### src/rtl/shared_resource_client_if.sv
// ============================================================================
// shared_resource_client_if : upstream / port / downstream bundle    Rev 1.0
// ============================================================================
`default_nettype none

interface shared_resource_client_if #(
    parameter int DATA_W          = 32,
    parameter int MAX_OUTSTANDING = 4
);
    localparam int CNT_W = $clog2(MAX_OUTSTANDING) + 1;

    logic              up_valid;
    logic [DATA_W-1:0] up_data;
    logic              up_ready;
    logic              flush_req;
    logic              req_valid;
    logic [DATA_W-1:0] req_data;
    logic              req_flush;
    logic              req_stall;
    logic              rsp_valid;
    logic [DATA_W-1:0] rsp_data;
    logic              rsp_stall;
    logic              dn_valid;
    logic [DATA_W-1:0] dn_data;
    logic              dn_ready;
    logic [CNT_W-1:0]  outstanding;
    logic              busy;

    // Environment side: local pipeline, arbitration port and downstream consumer.
    modport master (
        output up_valid, up_data, flush_req, req_stall, rsp_valid, rsp_data, dn_ready,
        input  up_ready, req_valid, req_data, req_flush, rsp_stall, dn_valid, dn_data,
               outstanding, busy
    );

    modport slave (
        input  up_valid, up_data, flush_req, req_stall, rsp_valid, rsp_data, dn_ready,
        output up_ready, req_valid, req_data, req_flush, rsp_stall, dn_valid, dn_data,
               outstanding, busy
    );
endinterface

`default_nettype wire

### src/rtl/shared_resource_client.sv
// ============================================================================
// shared_resource_client : skid-buffered requester with result FIFO  Rev 1.0
// ============================================================================
`default_nettype none

module shared_resource_client #(
    parameter int DATA_W          = 32,
    parameter int MAX_OUTSTANDING = 4,
    parameter int RQ_DEPTH        = 4
) (
    input  logic                   clk,
    input  logic                   reset,
    shared_resource_client_if.slave bus
);
    localparam int CNT_W = $clog2(MAX_OUTSTANDING) + 1;
    localparam int RQ_AW = $clog2(RQ_DEPTH);
    localparam int RQ_CW = RQ_AW + 1;
    localparam logic [CNT_W-1:0] OUT_MAX = CNT_W'(MAX_OUTSTANDING);
    localparam logic [RQ_CW-1:0] RQ_FULL = RQ_CW'(RQ_DEPTH);

    typedef enum logic [1:0] {
        ST_IDLE   = 2'd0,
        ST_FLUSH  = 2'd1,
        ST_SETTLE = 2'd2
    } state_t;

    state_t state_q, state_d;
    logic   st_idle, st_flush;

    logic [DATA_W-1:0] skid_mem_q [2];
    logic              skid_rd_q, skid_wr_q;
    logic [1:0]        skid_cnt_q;

    logic [DATA_W-1:0] rq_mem_q [RQ_DEPTH];
    logic [RQ_AW-1:0]  rq_rd_q, rq_wr_q;
    logic [RQ_CW-1:0]  rq_cnt_q;

    logic [CNT_W-1:0]  out_cnt_q;

    logic up_ready, req_valid, issue, skid_push;
    logic rsp_stall, rsp_acc, rq_push, rq_pop, dn_valid;

    always_comb begin
        state_d  = state_q;
        st_idle  = 1'b0;
        st_flush = 1'b0;
        case (state_q)
            ST_IDLE:   st_idle = 1'b1;
            ST_FLUSH: begin
                st_flush = 1'b1;
                state_d  = ST_SETTLE;
            end
            ST_SETTLE: state_d = ST_IDLE;
            default:   state_d = ST_IDLE;
        endcase
        if (bus.flush_req) begin
            state_d = ST_FLUSH;
        end
    end

    always_ff @(posedge clk or posedge reset) begin
        if (reset) begin
            state_q <= ST_IDLE;
        end else begin
            state_q <= state_d;
        end
    end

    // An op offered in the same cycle as flush_req is refused rather than swallowed.
    assign up_ready  = st_idle & (skid_cnt_q != 2'd2) & ~bus.flush_req;
    assign skid_push = bus.up_valid & up_ready;
    assign req_valid = st_idle & (skid_cnt_q != 2'd0) & (out_cnt_q < OUT_MAX);
    assign issue     = req_valid & ~bus.req_stall;

    assign rsp_stall = st_idle & (rq_cnt_q == RQ_FULL);
    assign rsp_acc   = bus.rsp_valid & ~rsp_stall & st_idle;
    assign rq_push   = rsp_acc & (out_cnt_q != '0);
    assign dn_valid  = (rq_cnt_q != '0);
    assign rq_pop    = dn_valid & bus.dn_ready;

    always_ff @(posedge clk or posedge reset) begin
        if (reset) begin
            for (int i = 0; i < 2; i++) begin
                skid_mem_q[i] <= '0;
            end
            skid_rd_q  <= 1'b0;
            skid_wr_q  <= 1'b0;
            skid_cnt_q <= 2'd0;
        end else if (st_flush) begin
            skid_rd_q  <= 1'b0;
            skid_wr_q  <= 1'b0;
            skid_cnt_q <= 2'd0;
        end else begin
            if (skid_push) begin
                skid_mem_q[skid_wr_q] <= bus.up_data;
                skid_wr_q             <= ~skid_wr_q;
            end
            if (issue) begin
                skid_rd_q <= ~skid_rd_q;
            end
            skid_cnt_q <= skid_cnt_q + {1'b0, skid_push} - {1'b0, issue};
        end
    end

    always_ff @(posedge clk or posedge reset) begin
        if (reset) begin
            out_cnt_q <= '0;
        end else if (st_flush) begin
            out_cnt_q <= '0;
        end else begin
            case ({issue, rq_push})
                2'b10:   out_cnt_q <= out_cnt_q + 1'b1;
                2'b01:   out_cnt_q <= out_cnt_q - 1'b1;
                default: out_cnt_q <= out_cnt_q;
            endcase
        end
    end

    always_ff @(posedge clk or posedge reset) begin
        if (reset) begin
            for (int i = 0; i < RQ_DEPTH; i++) begin
                rq_mem_q[i] <= '0;
            end
            rq_rd_q  <= '0;
            rq_wr_q  <= '0;
            rq_cnt_q <= '0;
        end else if (st_flush) begin
            rq_rd_q  <= '0;
            rq_wr_q  <= '0;
            rq_cnt_q <= '0;
        end else begin
            if (rq_push) begin
                rq_mem_q[rq_wr_q] <= bus.rsp_data;
                rq_wr_q           <= rq_wr_q + 1'b1;
            end
            if (rq_pop) begin
                rq_rd_q <= rq_rd_q + 1'b1;
            end
            rq_cnt_q <= rq_cnt_q + RQ_CW'(rq_push) - RQ_CW'(rq_pop);
        end
    end

    assign bus.up_ready    = up_ready;
    assign bus.req_valid   = req_valid;
    assign bus.req_data    = skid_mem_q[skid_rd_q];
    assign bus.req_flush   = st_flush;
    assign bus.rsp_stall   = rsp_stall;
    assign bus.dn_valid    = dn_valid;
    assign bus.dn_data     = rq_mem_q[rq_rd_q];
    assign bus.outstanding = out_cnt_q;
    assign bus.busy        = (out_cnt_q != '0) | (skid_cnt_q != 2'd0) | dn_valid | ~st_idle;

endmodule

`default_nettype wire

### src/flat_wrapper.sv
// flat-port wrapper written by rule: the top's interface ports become plain ports
module shared_resource_client_flat 
#(
    parameter int DATA_W          = 32,
    parameter int MAX_OUTSTANDING = 4,
    parameter int RQ_DEPTH        = 4
)
  (clk, reset, bus_up_valid, bus_up_data, bus_flush_req, bus_req_stall, bus_rsp_valid, bus_rsp_data, bus_dn_ready, bus_up_ready, bus_req_valid, bus_req_data, bus_req_flush, bus_rsp_stall, bus_dn_valid, bus_dn_data, bus_outstanding, bus_busy);
  shared_resource_client_if #(.DATA_W(DATA_W), .MAX_OUTSTANDING(MAX_OUTSTANDING)) bus_i ();
  input  logic clk;
  input  logic reset;
  input wire logic [$bits(bus_i.up_valid)-1:0] bus_up_valid;
  input wire logic [$bits(bus_i.up_data)-1:0] bus_up_data;
  input wire logic [$bits(bus_i.flush_req)-1:0] bus_flush_req;
  input wire logic [$bits(bus_i.req_stall)-1:0] bus_req_stall;
  input wire logic [$bits(bus_i.rsp_valid)-1:0] bus_rsp_valid;
  input wire logic [$bits(bus_i.rsp_data)-1:0] bus_rsp_data;
  input wire logic [$bits(bus_i.dn_ready)-1:0] bus_dn_ready;
  output wire logic [$bits(bus_i.up_ready)-1:0] bus_up_ready;
  output wire logic [$bits(bus_i.req_valid)-1:0] bus_req_valid;
  output wire logic [$bits(bus_i.req_data)-1:0] bus_req_data;
  output wire logic [$bits(bus_i.req_flush)-1:0] bus_req_flush;
  output wire logic [$bits(bus_i.rsp_stall)-1:0] bus_rsp_stall;
  output wire logic [$bits(bus_i.dn_valid)-1:0] bus_dn_valid;
  output wire logic [$bits(bus_i.dn_data)-1:0] bus_dn_data;
  output wire logic [$bits(bus_i.outstanding)-1:0] bus_outstanding;
  output wire logic [$bits(bus_i.busy)-1:0] bus_busy;
  assign bus_i.up_valid = bus_up_valid;
  assign bus_i.up_data = bus_up_data;
  assign bus_i.flush_req = bus_flush_req;
  assign bus_i.req_stall = bus_req_stall;
  assign bus_i.rsp_valid = bus_rsp_valid;
  assign bus_i.rsp_data = bus_rsp_data;
  assign bus_i.dn_ready = bus_dn_ready;
  assign bus_up_ready = bus_i.up_ready;
  assign bus_req_valid = bus_i.req_valid;
  assign bus_req_data = bus_i.req_data;
  assign bus_req_flush = bus_i.req_flush;
  assign bus_rsp_stall = bus_i.rsp_stall;
  assign bus_dn_valid = bus_i.dn_valid;
  assign bus_dn_data = bus_i.dn_data;
  assign bus_outstanding = bus_i.outstanding;
  assign bus_busy = bus_i.busy;
  shared_resource_client #(.DATA_W(DATA_W), .MAX_OUTSTANDING(MAX_OUTSTANDING), .RQ_DEPTH(RQ_DEPTH)) u_core (.clk(clk), .reset(reset), .bus(bus_i));
endmodule
### config.mk
export PLATFORM = asap7
export DESIGN_NAME = shared_resource_client_flat
export DESIGN_NICKNAME = d
export VERILOG_FILES = /design/src/rtl/shared_resource_client_if.sv /design/src/rtl/shared_resource_client.sv /design/src/flat_wrapper.sv
export SDC_FILE = /design/constraint.sdc
export NUM_CORES = 1
export LEC_CHECK = 0
export ABC_CLOCK_PERIOD_IN_PS = 790
export BUFFER_PORTS_ARGS = -buffer_cell BUFx2_ASAP7_75t_R
export CORE_MARGIN = 1.5
export CORE_UTILIZATION = 55
export CORNER = BC
export DETAILED_ROUTE_END_ITERATION = 8
export PLACE_DENSITY = 0.77
export SYNTH_ARGS = -nofsm -noshare
export SYNTH_HDL_FRONTEND = slang
export SYNTH_SLANG_ARGS = --single-unit
### constraint.sdc
# times in ps, capacitances in fF
create_clock -name clk -period 790 [get_ports clk]
set_input_delay 158 -clock clk [delete_from_list [all_inputs] [get_ports clk]]
set_output_delay 158 -clock clk [all_outputs]
set_load 10 [all_outputs]
# == After elaboration in Yosys (flattened, before gate mapping) ==
# Index checks and enable logic that the tools add are counted.
# totals
regBits,208
out_inout_bits,73
# op_classes
add_sub_neg,8
order_cmp,7
eq_ne,6
n_mux,28
bitwise,25
n_reduce_logical,13
# op_table
operator,n
$mux W32,7
$bwmux W128,1
$bmux W32 S2,1
$bwmux W64,1
$demux W32 S2,1
$demux W32 S1,1
$mux W2,6
$and A1 B1 Y1,11
$reduce_bool A2 Y1,5
$reduce_bool A3 Y1,3
$not A1 Y1,7
$ge A3 B3 Y1 const B,2
$mux W1,6
$mux W3,2
$not A2 Y3,2
$pmux W3 S2,1
$add A2 B1 Y2 const B,2
$eq A2 B1 Y1 const B,2
$ge A2 B2 Y1 const B,2
$ne A2 B2 Y1 const B,2
$not A1 Y2,2
$pmux W2 S2,1
$reduce_and A2 Y1,2
$add A3 B1 Y3,1
13 further kinds,16

# == Depth between registers and ports, before layout ==
# Gate-level depths: netlist (run 1).
# depth
depth_word,10
depth_mapped,9

# == Worst setup path after synthesis (run 1) ==
# No wires, ideal clock.
# synth_path
path_type,input to output
startpoint,in bus_flush_req
endpoint,out bus_up_ready
arrival_ps,223.7
path_slack_ps,408.3
stages,3
n_path_buf,0
path_cell_list,INVx1 > OA21x2 > AND3x1
# synth_between
elab_chain_len,2
# synth_lines
element,line_no,source
start: declaration,flat_wrapper.sv:14,input wire logic [$bits(bus_i.flush_req)-1:0] bus_flush_req;
$not A1 Y1,shared_resource_client.sv:70,assign up_ready = st_idle & (skid_cnt_q != 2'd2) & ~bus.flush_req;
$and A1 B1 Y1,shared_resource_client.sv:70,
end: declaration,flat_wrapper.sv:19,output wire logic [$bits(bus_i.up_ready)-1:0] bus_up_ready;
# Every way passes these cells.

# == Final worst setup path (run 1) ==
# layout_path
startpoint,reg u_core.rq_rd_q[1]
endpoint,out bus_dn_data[31]
# layout_between
elab_chain_len,4
# layout_lines
element,line_no,source
start: declaration,shared_resource_client.sv:35,"logic [RQ_AW-1:0] rq_rd_q, rq_wr_q;"
start signal: assignment,shared_resource_client.sv:137,rq_rd_q <= rq_rd_q + 1'b1;
$not A2 Y3 (not written as such),shared_resource_client.sv:149,assign bus.dn_data = rq_mem_q[rq_rd_q];
$bmux W32 S2,shared_resource_client.sv:149,
$mux W32 (not written as such) (2 in a row),shared_resource_client.sv:149,
end: declaration,flat_wrapper.sv:25,output wire logic [$bits(bus_i.dn_data)-1:0] bus_dn_data;
# Every way passes these cells. The select of a mux whose other input is x is not followed.

==> results of run 1 <==
[layer usage]
| metal | vias up | share of wire | global-route usage |
|---|---|---|---|
| M1 | 3814 | - | - |
| M6 | 0 | 0 | 0 |
| M4 | 104 | 0.12 | 0.03144 |
| M7 | - | 0 | 0 |
| M5 | 0 | 0.043 | 0.02368 |
| M3 | 622 | 0.47 | 0.1720 |
| M2 | 5675 | 0.37 | 0.2121 |
[cell usage in the layout, fill, tap and decap left out, types with 2 or more instances in the layout]
cell and instances:
NAND2x1 228, OA21x2 227, DFFASRHQNx1 208, TIEHIx1 208, BUFx2 154, INVx1 79
AO21x1 67, OAI21x1 34, OA211x2 33, OR2x2 33, BUFx8 25, AND3x1 13
AND2x2 9, XNOR2x2 8, OR3x2 4, AOI21x1 3, NOR2x1 3, AND4x1 3
BUFx4 3, OR4x1 2, NAND2x2 2, BUFx12 2, BUFx3 2
[worst max-delay path: stages, from the launching register on]
cell         delay, ps
DFFASRHQNx1        118
INVx1              106
OA211x2             67
AO21x1              17
BUFx2               26
[power groups by stage]
stage | registers [µW] | clock network (µW) | logic, µW
2_1_floorplan | 554 | 0 | 747
3_3_place_gp | 561 | 0 | 868
3_5_place_dp | 563 | 0 | 871
4_1_cts | 555 | 325 | 873
5_1_grt | 560 | 338 | 901
6_report | 555 | 321 | 868
[path summary, 6_finish.rpt]
kind | from | end | depth (start not counted)
min reg2reg | u_core.rq_mem_q[64]$_DFFE_PP0P_ | u_core.rq_mem_q[64]$_DFFE_PP0P_ | 2
min in group asynchronous | reset | u_core.skid_mem_q[23]$_DFFE_PP0P_ | 2
max in group asynchronous | reset | u_core.rq_mem_q[12]$_DFFE_PP0P_ | 3
max reg2reg | u_core.state_q[1]$_DFFE_PP0P_ | u_core.skid_mem_q[53]$_DFFE_PP0P_ | 4
min | u_core.rq_mem_q[64]$_DFFE_PP0P_ | u_core.rq_mem_q[64]$_DFFE_PP0P_ | 2
max | u_core.rq_rd_q[1]$_DFFE_PP0P_ | bus_dn_data[31] | 4
[kinds of logic after synthesis]
group | after synthesis
compound gates | 367
simple gates | 300
flops | 208
buf+inv | 156
xor+xnor | 9
fa+ha+maj | 1
other cells | 1
[through the flow]
stage	hold slack [ps]	instance area, µm²
floorplan	45.69	164.7
global placement	46.87	172.0
detailed placement	46.99	172.0
CTS	47.62	177.9
global route	48.85	177.9
finish	47.42	177.9
[final cells by class]
class / instances / area, µm²
Tie cell: 208 / 9.098
Inverter: 81 / 3.587
Fill cell: 1493 / 98.68
Multi-Input combinational cell: 677 / 66.13
Sequential cell: 208 / 78.85
Timing Repair Buffer: 146 / 10.75
Clock buffer: 41 / 5.949
Tap cell: 122 / 3.558
[state kept, by name, summed over array words and instances (netlist names)]
name	count
u_core.skid_cnt_q	2
u_core.rq_cnt_q	3
u_core.rq_wr_q	2
u_core.skid_rd_q	1
u_core.rq_mem_q	128
u_core.skid_wr_q	1
u_core.rq_rd_q	2
u_core.bus.outstanding	3
u_core.state_q	2
u_core.skid_mem_q	64
==> key figures, run 1 <==
Status
  • Status: finished, final reports clean

Synthesis
  • Largest family of logic cells by synthesized area: compound AO/OA/AOI/OAI gates
  • #FFs+latches synth: ~210
  • Cell with the most instances after synthesis: NAND2x1
  • Synth top area cells: DFFASRHQNx1 (51%), OA21x2 (15%), NAND2x1 (13%)
  • Cell count after synthesis: between 1000 and 1500
  • Post-Syn Area per Cell: around 0.15 µm²
  • Post-synth top flop: DFFASRHQNx1
  • Post-synthesis simple-gate area fraction: 0.1716
  • Post-synth top cells: NAND2x1 (228), OA21x2 (227), DFFASRHQNx1 (208)
  • Share of the synthesized area in the top cell type: 0.5067
  • Leading area contributor after synthesis: DFFASRHQNx1
  • Synth async-reset ratio: 1.000
  • Adder-Cell Fraction of Synth Area: 0.001312
  • Post-synthesis xor/xnor area fraction: 0.009276
  • Post-synth cell types: 29
  • YS warnings: 1
  • Seq/Total Area, Yosys: 0.5067
  • Compound-cell area share of the yosys netlist: 0.2424
  • Syn Std Cell Area: about 160 µm²

Placed design
  • Port bufs: about 140
  • Dpl cells: approximately 1400
  • Dpl ws: between 200 and 300 ps
  • Gp weighted congestion: roughly 0.53
  • Final HPWL DP: between 1500 and 2000 µm

Clocking
  • H-tree Lvls: 1
  • Post-CTS sizing: 0
  • Clock slew seen by the registers of the worst setup and hold paths: roughly 12 ps
  • Clock Tree Buf Depth: 3
  • Clock Sinks: 208
  • Cts hold-fix bufs: 0
  • Total CTS buffers: 24
  • CTS root buffer: BUFx4
  • Worst-Skew Late Latency: around 70 ps
  • CTS tree: built
  • Setup Fix Bufs, Post-CTS: 0

Timing
  • Fin crit share: 0.7201
  • Fin. max-slew vios: 0
  • Max Fclk: around 1.8 GHz
  • Hold Violations, Final: 0
  • Final Skew: 4.374 ps
  • Setup slack after layout: 221.1 ps
  • TNS Setup: 0 ps
  • Slew of the pin with the lowest slew margin: 267.5 ps
  • Slew margin rel.: 0.1642
  • RSZ-0062 raised after global routing: no
  • Final setup viols: 0
  • Tmin final: roughly 570 ps

Power
  • Comb pwr share: 0.498
  • Power, Total: 1745 µW
  • Int Pwr: 1024 µW
  • P per Cell Area: just under 10000 nW/µm²
  • Leakage: 0.09570 µW
  • Clock power frac: 0.184
  • Sequential share of power: 0.318
  • VDD IR-drop max: 4.066 mV
  • Net Sw Frac: 0.4131
  • Sw Pwr: 720.8 µW

Routing
  • M3 WL post-DR: 1375 µm
  • TritonRoute pass-1 iters: 4
  • Vias per Instance: 6.888
  • Residual DRC count: 0
  • Via count: ~10000
  • M4 wire len: around 350 µm
  • WL M2: 1070 µm
  • Post-route antenna net violation count: 0
  • Wire length per cell: about 2.0 µm
  • Drt total wl: 2925 µm
  • Drt initial violations: roughly 370

Layout
  • Finished Layout Cells: 1483
  • Final Util: 0.6432
  • N_diodes: 0
  • Share of layout cells above drive strength 1: 0.3725
  • Area grow syn2layout: 14.34%
  • Fin nets: 1418

Global route
  • GRT Util Overall: 0.08894
  • Vias in the first global route: around 9300
  • Global-route wire length before repair: 4699 µm
  • Largest net degree at the start of global routing: roughly 130
  • Grt total ovfl: 0

Die
  • Initial core utilization: 0.5626
  • Num ports: between 100 and 150
  • Core Region: about 280 µm²
  • Die Y: roughly 20 µm
  • Die width: 19.82 µm
  • DIE AREA: 392.8 µm²
  • Rows: just over 60

Worst setup path
  • Internal reg-to-reg setup slack: 438 ps
  • Critical path class: reg2out
  • Critical Path AT: 411 ps
  • Critical path startpoint category: flip-flop
  • CP endpoint kind: output port
  • WP data required: roughly 630 ps
  • Worst Path Max Fanout: 34

Min path
  • Hold crit path type: reg2reg

Flow run
  • Number of max-cap violations: 0
Note: power is estimated with default switching activity, not from simulation.
==> run 2: changes to the inputs <==
Settings changed: ABC_CLOCK_PERIOD_IN_PS 790 to 475, CORE_UTILIZATION 55 to 53, PLACE_DENSITY 0.77 to 0.78.
Clock period 790 ps to 475 ps, I/O delays scaled along.
==> run 2 against run 1 <==
Net effect:
- first-iteration DRC count shrank 40%
- routed wire length grew 2.9%
- clock power grew 87%
- clock-buffer cell count is the same
- critical path depth grew 1
- global-route usage is essentially flat
- sequential power grew 63%
- critical path type unchanged
- critical endpoint is now bus_dn_data[6]
- largest cell class unchanged
==> key figures, run 2 (synthesized netlist as in run 1, its figures left out) <==
Status
  • Status: finished, final reports clean

Layout
  • Fin nets: between 1000 and 1500
  • Leading cell type in the layout, fill and taps excluded: NAND2x1
  • Most flop-heavy register: u_core.rq_mem_q
  • Largest registers: u_core.rq_mem_q (128), u_core.skid_mem_q (64)
  • Share of layout cells above drive strength 1: 0.3794
  • Commonest non-fill, non-tap cells in the layout: NAND2x1 (228), OA21x2 (227), DFFASRHQNx1 (208), TIEHIx1 (208), BUFx2 (149)
  • Filler instances: around 1500
  • Area grow syn2layout: 15.86%
  • Max reg flops: roughly 130
  • N_diodes: 0
  • Final Instance Area: about 180 µm²

Worst setup path
  • R2r startpoint: u_core.bus.outstanding[0]$_DFFE_PP0P_
  • Crit-path max cell delay: 76 ps
  • Critical path startpoint category: flip-flop
  • R2r worst-path depth: 6
  • Crit path buf inv count: 3
  • Critical path class: reg2out
  • CP endpoint kind: output port
  • Worst Path Max Fanout: 34
  • WP data required: roughly 380 ps
  • Top delay family on crit path: buffers and inverters
  • Worst-path cell chain: BUFx3 -> INVx1 -> OA211x2 -> AO21x1 -> BUFx2
  • CP Launch Point: u_core.rq_rd_q[1]$_DFFE_PP0P_
  • WP depth: 5
  • Critical path's slowest cell: INVx1
  • Setup crit end: bus_dn_data[6]
  • Critical Path AT: around 350 ps
  • RR Endpoint: u_core.rq_mem_q[95]$_DFFE_PP0P_
  • Internal reg-to-reg setup slack: between 150 and 200 ps

Die
  • Die Y: between 20 and 25 µm
  • Rows: 63
  • Initial core utilization: 0.5344
  • Core Region: just under 300 µm²
  • Die width: around 20 µm
  • Num ports: about 140
  • DIE AREA: between 400 and 500 µm²

Power
  • VDD IR-drop max: 6.525 mV
  • P per Cell Area: approximately 16000 nW/µm²
  • Leakage: around 0.099 µW
  • Power, Total: ~3000 µW

Global route
  • Vias in the first global route: 9528
  • Grt total ovfl: 0
  • Largest net degree at the start of global routing: 110
  • Global-route wire length before repair: 4887 µm
  • GRT Util Overall: 0.08891

Timing
  • Max Fclk: 2.267 GHz
  • Final setup viols: 0
  • Final Skew: between 4 and 5 ps
  • TNS Setup: 0 ps
  • Slew of the pin with the lowest slew margin: around 320 ps
  • Tmin final: between 400 and 500 ps
  • Setup slack after layout: 33.84 ps
  • Fin crit share: 0.9288
  • Hold Slack: about 24 ps
  • RSZ-0062 raised after global routing: no
  • Slew margin rel.: 0.01468
  • Hold Violations, Final: 0
  • Fin. max-slew vios: 0

Clocking
  • CTS tree: built
  • Setup Fix Bufs, Post-CTS: 0
  • H-tree Lvls: 1
  • CTS root buffer: BUFx4
  • Cts hold-fix bufs: 0
  • Post-CTS sizing: 0
  • Clock Tree Buf Depth: 3
  • Worst-Skew Late Latency: roughly 71 ps
  • Clock Sinks: ~210
  • Clock slew seen by the registers of the worst setup and hold paths: 13 ps
  • Total CTS buffers: 24

Routing
  • TritonRoute pass-1 iters: 4
  • Drt initial violations: about 220
  • Post-route antenna net violation count: 0
  • Drt total wl: around 3000 µm
  • Wire length per cell: between 2 and 2.5 µm
  • Via count: 10380
  • Residual DRC count: 0
  • Vias per Instance: ~6.9

Placed design
  • Final HPWL DP: slightly below 2000 µm
  • Gp weighted congestion: 0.5437
  • Post-DP Area: between 150 and 200 µm²
  • Port bufs: between 100 and 150
  • Dpl ws: approximately 120 ps

Min path
  • Hold crit path type: in2reg
  • Hold path start: bus_flush_req

Flow run
  • Number of max-cap violations: 0
## run 2: final cells by class
class,count,area [µm²],area share
multi-input cells,677,66.13,0.3668
repair buffers,158,12.03,0.06672
well taps,126,3.674,0.02038
clock inverters,3,0.2187,0.001213
clock buffers,41,6.692,0.03712
flip-flops and latches,208,78.85,0.4373
inverters,81,3.601,0.01997
tie cells,208,9.098,0.05046
## run 2: worst min-delay path by stage
stage	to	slack, ps	cells after the start
5_1_grt	u_core.state_q[0]$_DFFE_PP0P_	19	1
4_1_cts	u_core.state_q[0]$_DFFE_PP0P_	21	1
2_1_floorplan	u_core.rq_mem_q[64]$_DFFE_PP0P_	46	2
3_3_place_gp	u_core.rq_mem_q[65]$_DFFE_PP0P_	47	2
6_report	u_core.state_q[0]$_DFFE_PP0P_	24	1
3_5_place_dp	u_core.rq_mem_q[66]$_DFFE_PP0P_	47	2
## run 2: metrics by stage
| step | instances | utilization |
|---|---|---|
| after global placement | 1458 | 0.5955 |
| after detailed placement | 1458 | 0.5955 |
| after floorplan | 1249 | - |
| after global routing | 1502 | 0.6192 |
| final | 1502 | 0.6192 |
| after CTS | 1502 | 0.6192 |
## run 2: where the power goes
group,switching [µW],total (µW),leakage (µW),internal (µW)
clock network,236,601,0.00596,365
logic,874,1460,0.0668,589
registers,99.6,903,0.0258,803
## run 2: layer usage
metal	global-route usage	up-vias	wire length (µm)
M5	0.02061	0	103
M3	0.1781	632	1465
M7	0	-	0
M6	0	0	0
M4	0.02821	104	362
M1	-	3841	-
M2	0.2095	5806	1079
==> run 3: changes to the inputs <==
Settings changed: CELL_PAD_IN_SITES_DETAIL_PLACEMENT from default to 1, CELL_PAD_IN_SITES_GLOBAL_PLACEMENT from default to 2, CORE_UTILIZATION 53 to 36, PLACE_DENSITY 0.78 to default, PLACE_DENSITY_LB_ADDON from default to 0.1.
==> run 3 against run 2 <==
Net effect:
- critical path depth is 1 lower
- global-route usage is 1.5 points lower
- first-iteration DRC count is 4.5% higher
- clock power is 12% higher
- cell count is 2.2% higher
==> key figures, run 3 (synthesized netlist as in run 1, its figures left out) <==
Power
  • Clock power frac: 0.221
  • Leakage: around 0.1 µW
  • Net Sw Frac: 0.4052
  • VDD IR-drop max: between 6 and 7 mV
  • Sequential share of power: 0.296
  • Int Pwr: 1817 µW
  • Comb pwr share: 0.483
  • Sw Pwr: between 1000 and 1500 µW
  • P per Cell Area: around 17000 nW/µm²

Worst setup path
  • Worst Path Max Fanout: 96
  • CP endpoint kind: output port
  • Critical path class: reg2out
  • Critical Path AT: roughly 330 ps
  • Critical path startpoint category: flip-flop
  • WP data required: about 380 ps

Clocking
  • Setup Fix Bufs, Post-CTS: 0
  • Clock slew seen by the registers of the worst setup and hold paths: approximately 12 ps
  • Post-CTS sizing: 0
  • Total CTS buffers: 27
  • Cts hold-fix bufs: 0
  • Worst-Skew Late Latency: ~74 ps
  • H-tree Lvls: 1
  • Clock Sinks: 208
  • CTS tree: built
  • Clock Tree Buf Depth: 3
  • CTS root buffer: BUFx4

Routing
  • Drt total wl: about 3500 µm
  • Wire length per cell: 2.249 µm
  • Drt initial violations: around 230
  • Via count: between 10000 and 15000
  • Post-route antenna net violation count: 0
  • Vias per Instance: between 6 and 7
  • Residual DRC count: 0
  • TritonRoute pass-1 iters: 4

Min path
  • Hold crit path type: in2reg

Layout
  • N_diodes: 0
  • Share of layout cells above drive strength 1: 0.3825
  • Leading cell type in the layout, fill and taps excluded: NAND2x1
  • Final Util: 0.4285
  • Area grow syn2layout: 17.16%
  • Max reg flops: 128
  • Final Instance Area: ~180 µm²
  • Fin nets: roughly 1400
  • Largest registers: u_core.rq_mem_q (128), u_core.skid_mem_q (64)
  • Finished Layout Cells: 1535
  • Commonest non-fill, non-tap cells in the layout: NAND2x1 (228), OA21x2 (227), DFFASRHQNx1 (208), TIEHIx1 (208), BUFx2 (150)
  • Most flop-heavy register: u_core.rq_mem_q

Timing
  • Final Skew: 4.432 ps
  • Final setup viols: 0
  • Slew margin rel.: 0.2559
  • Setup slack after layout: about 54 ps
  • Slew of the pin with the lowest slew margin: 238.1 ps
  • Hold Violations, Final: 0
  • TNS Setup: 0 ps
  • Fin. max-slew vios: 0
  • Max Fclk: approximately 2.4 GHz
  • Fin crit share: 0.8867
  • Tmin final: 421.2 ps
  • RSZ-0062 raised after global routing: no

Placed design
  • Final HPWL DP: approximately 2200 µm
  • Dpl cells: approximately 1500
  • Gp weighted congestion: about 0.54
  • Port bufs: 143
  • Dpl ws: between 100 and 150 ps
  • Post-DP Area: 174.3 µm²

Status
  • Status: finished, final reports clean

Global route
  • Largest net degree at the start of global routing: between 90 and 100
  • GRT Util Overall: 0.07362
  • Vias in the first global route: roughly 9900
  • Global-route wire length before repair: 5432 µm
  • Grt total ovfl: 0

Die
  • Die Y: ~24 µm
  • Rows: 76
  • Die width: around 24 µm
  • Core Region: approximately 430 µm²
  • Initial core utilization: 0.3657
  • DIE AREA: 566.0 µm²
  • Num ports: 144

Flow run
  • Number of max-cap violations: 0
==> run 3: cell types whose count changed in the layout (fill, tap and decap cells not counted) <==
cell    delta
BUFx3      -1
BUFx2      +1
BUFx6f     +2
INVx3      -1
BUFx8      +6
==> run 3: path summary, 6_finish.rpt <==
check	from	to	slack [ps]	cells past startpoint
worst min register to register	u_core.rq_mem_q[69]$_DFFE_PP0P_	u_core.rq_mem_q[69]$_DFFE_PP0P_	47	2
worst max register to register	u_core.state_q[1]$_DFFE_PP0P_	u_core.skid_mem_q[53]$_DFFE_PP0P_	161	5
min in group asynchronous	reset	u_core.bus.outstanding[2]$_DFFE_PP0P_	44	2
max in group asynchronous	reset	u_core.skid_mem_q[44]$_DFFE_PP0P_	305	3
worst min-delay path	bus_flush_req	u_core.state_q[0]$_DFFE_PP0P_	21	1
worst max-delay path	u_core.rq_rd_q[0]$_DFFE_PP0P_	bus_dn_data[10]	54	4
==> run 3: stage by stage <==
stage	hold slack, ps	power [µW]
6_report	21.03	3055
4_1_cts	15.81	3082
3_3_place_gp	47.13	2400
2_1_floorplan	45.69	2155
5_1_grt	13.74	3159
3_5_place_dp	46.93	2404
==> run 3: final cells by class <==
type / count / area, µm²
Inverter: 81 / 3.601
Tap cell: 152 / 4.432
Clock buffer: 48 / 7.815
Sequential cell: 208 / 78.85
Multi-Input combinational cell: 677 / 66.13
Fill cell: 2661 / 243.2
Tie cell: 208 / 9.098
Timing Repair Buffer: 159 / 12.23
Clock inverter: 2 / 0.1458
==> run 3: critical path, cell delays in order, from the launching register on <==
cell         delay [ps]
DFFASRHQNx1          48
BUFx6f               29
OA211x2              60
AO21x1               17
BUFx2                25
==> run 3: power by group through the flow <==
| stage | clock network, µW | registers [µW] | logic (µW) |
|---|---|---|---|
| floorplan | 0 | 912 | 1240 |
| global placement | 0 | 918 | 1480 |
| detailed placement | 0 | 918 | 1490 |
| CTS | 688 | 905 | 1490 |
| global route | 712 | 913 | 1530 |
| finish | 675 | 904 | 1480 |
==> run 3: metal layers <==
layer,part of all wire,track usage,vias up,wire (µm)
M1,-,-,3853,-
M2,0.42,0.1749,5916,1453
M3,0.46,0.1442,376,1597
M4,0.078,0.02415,110,270
M5,0.038,0.01853,0,131
M6,0,0,0,0
M7,0,0,-,0
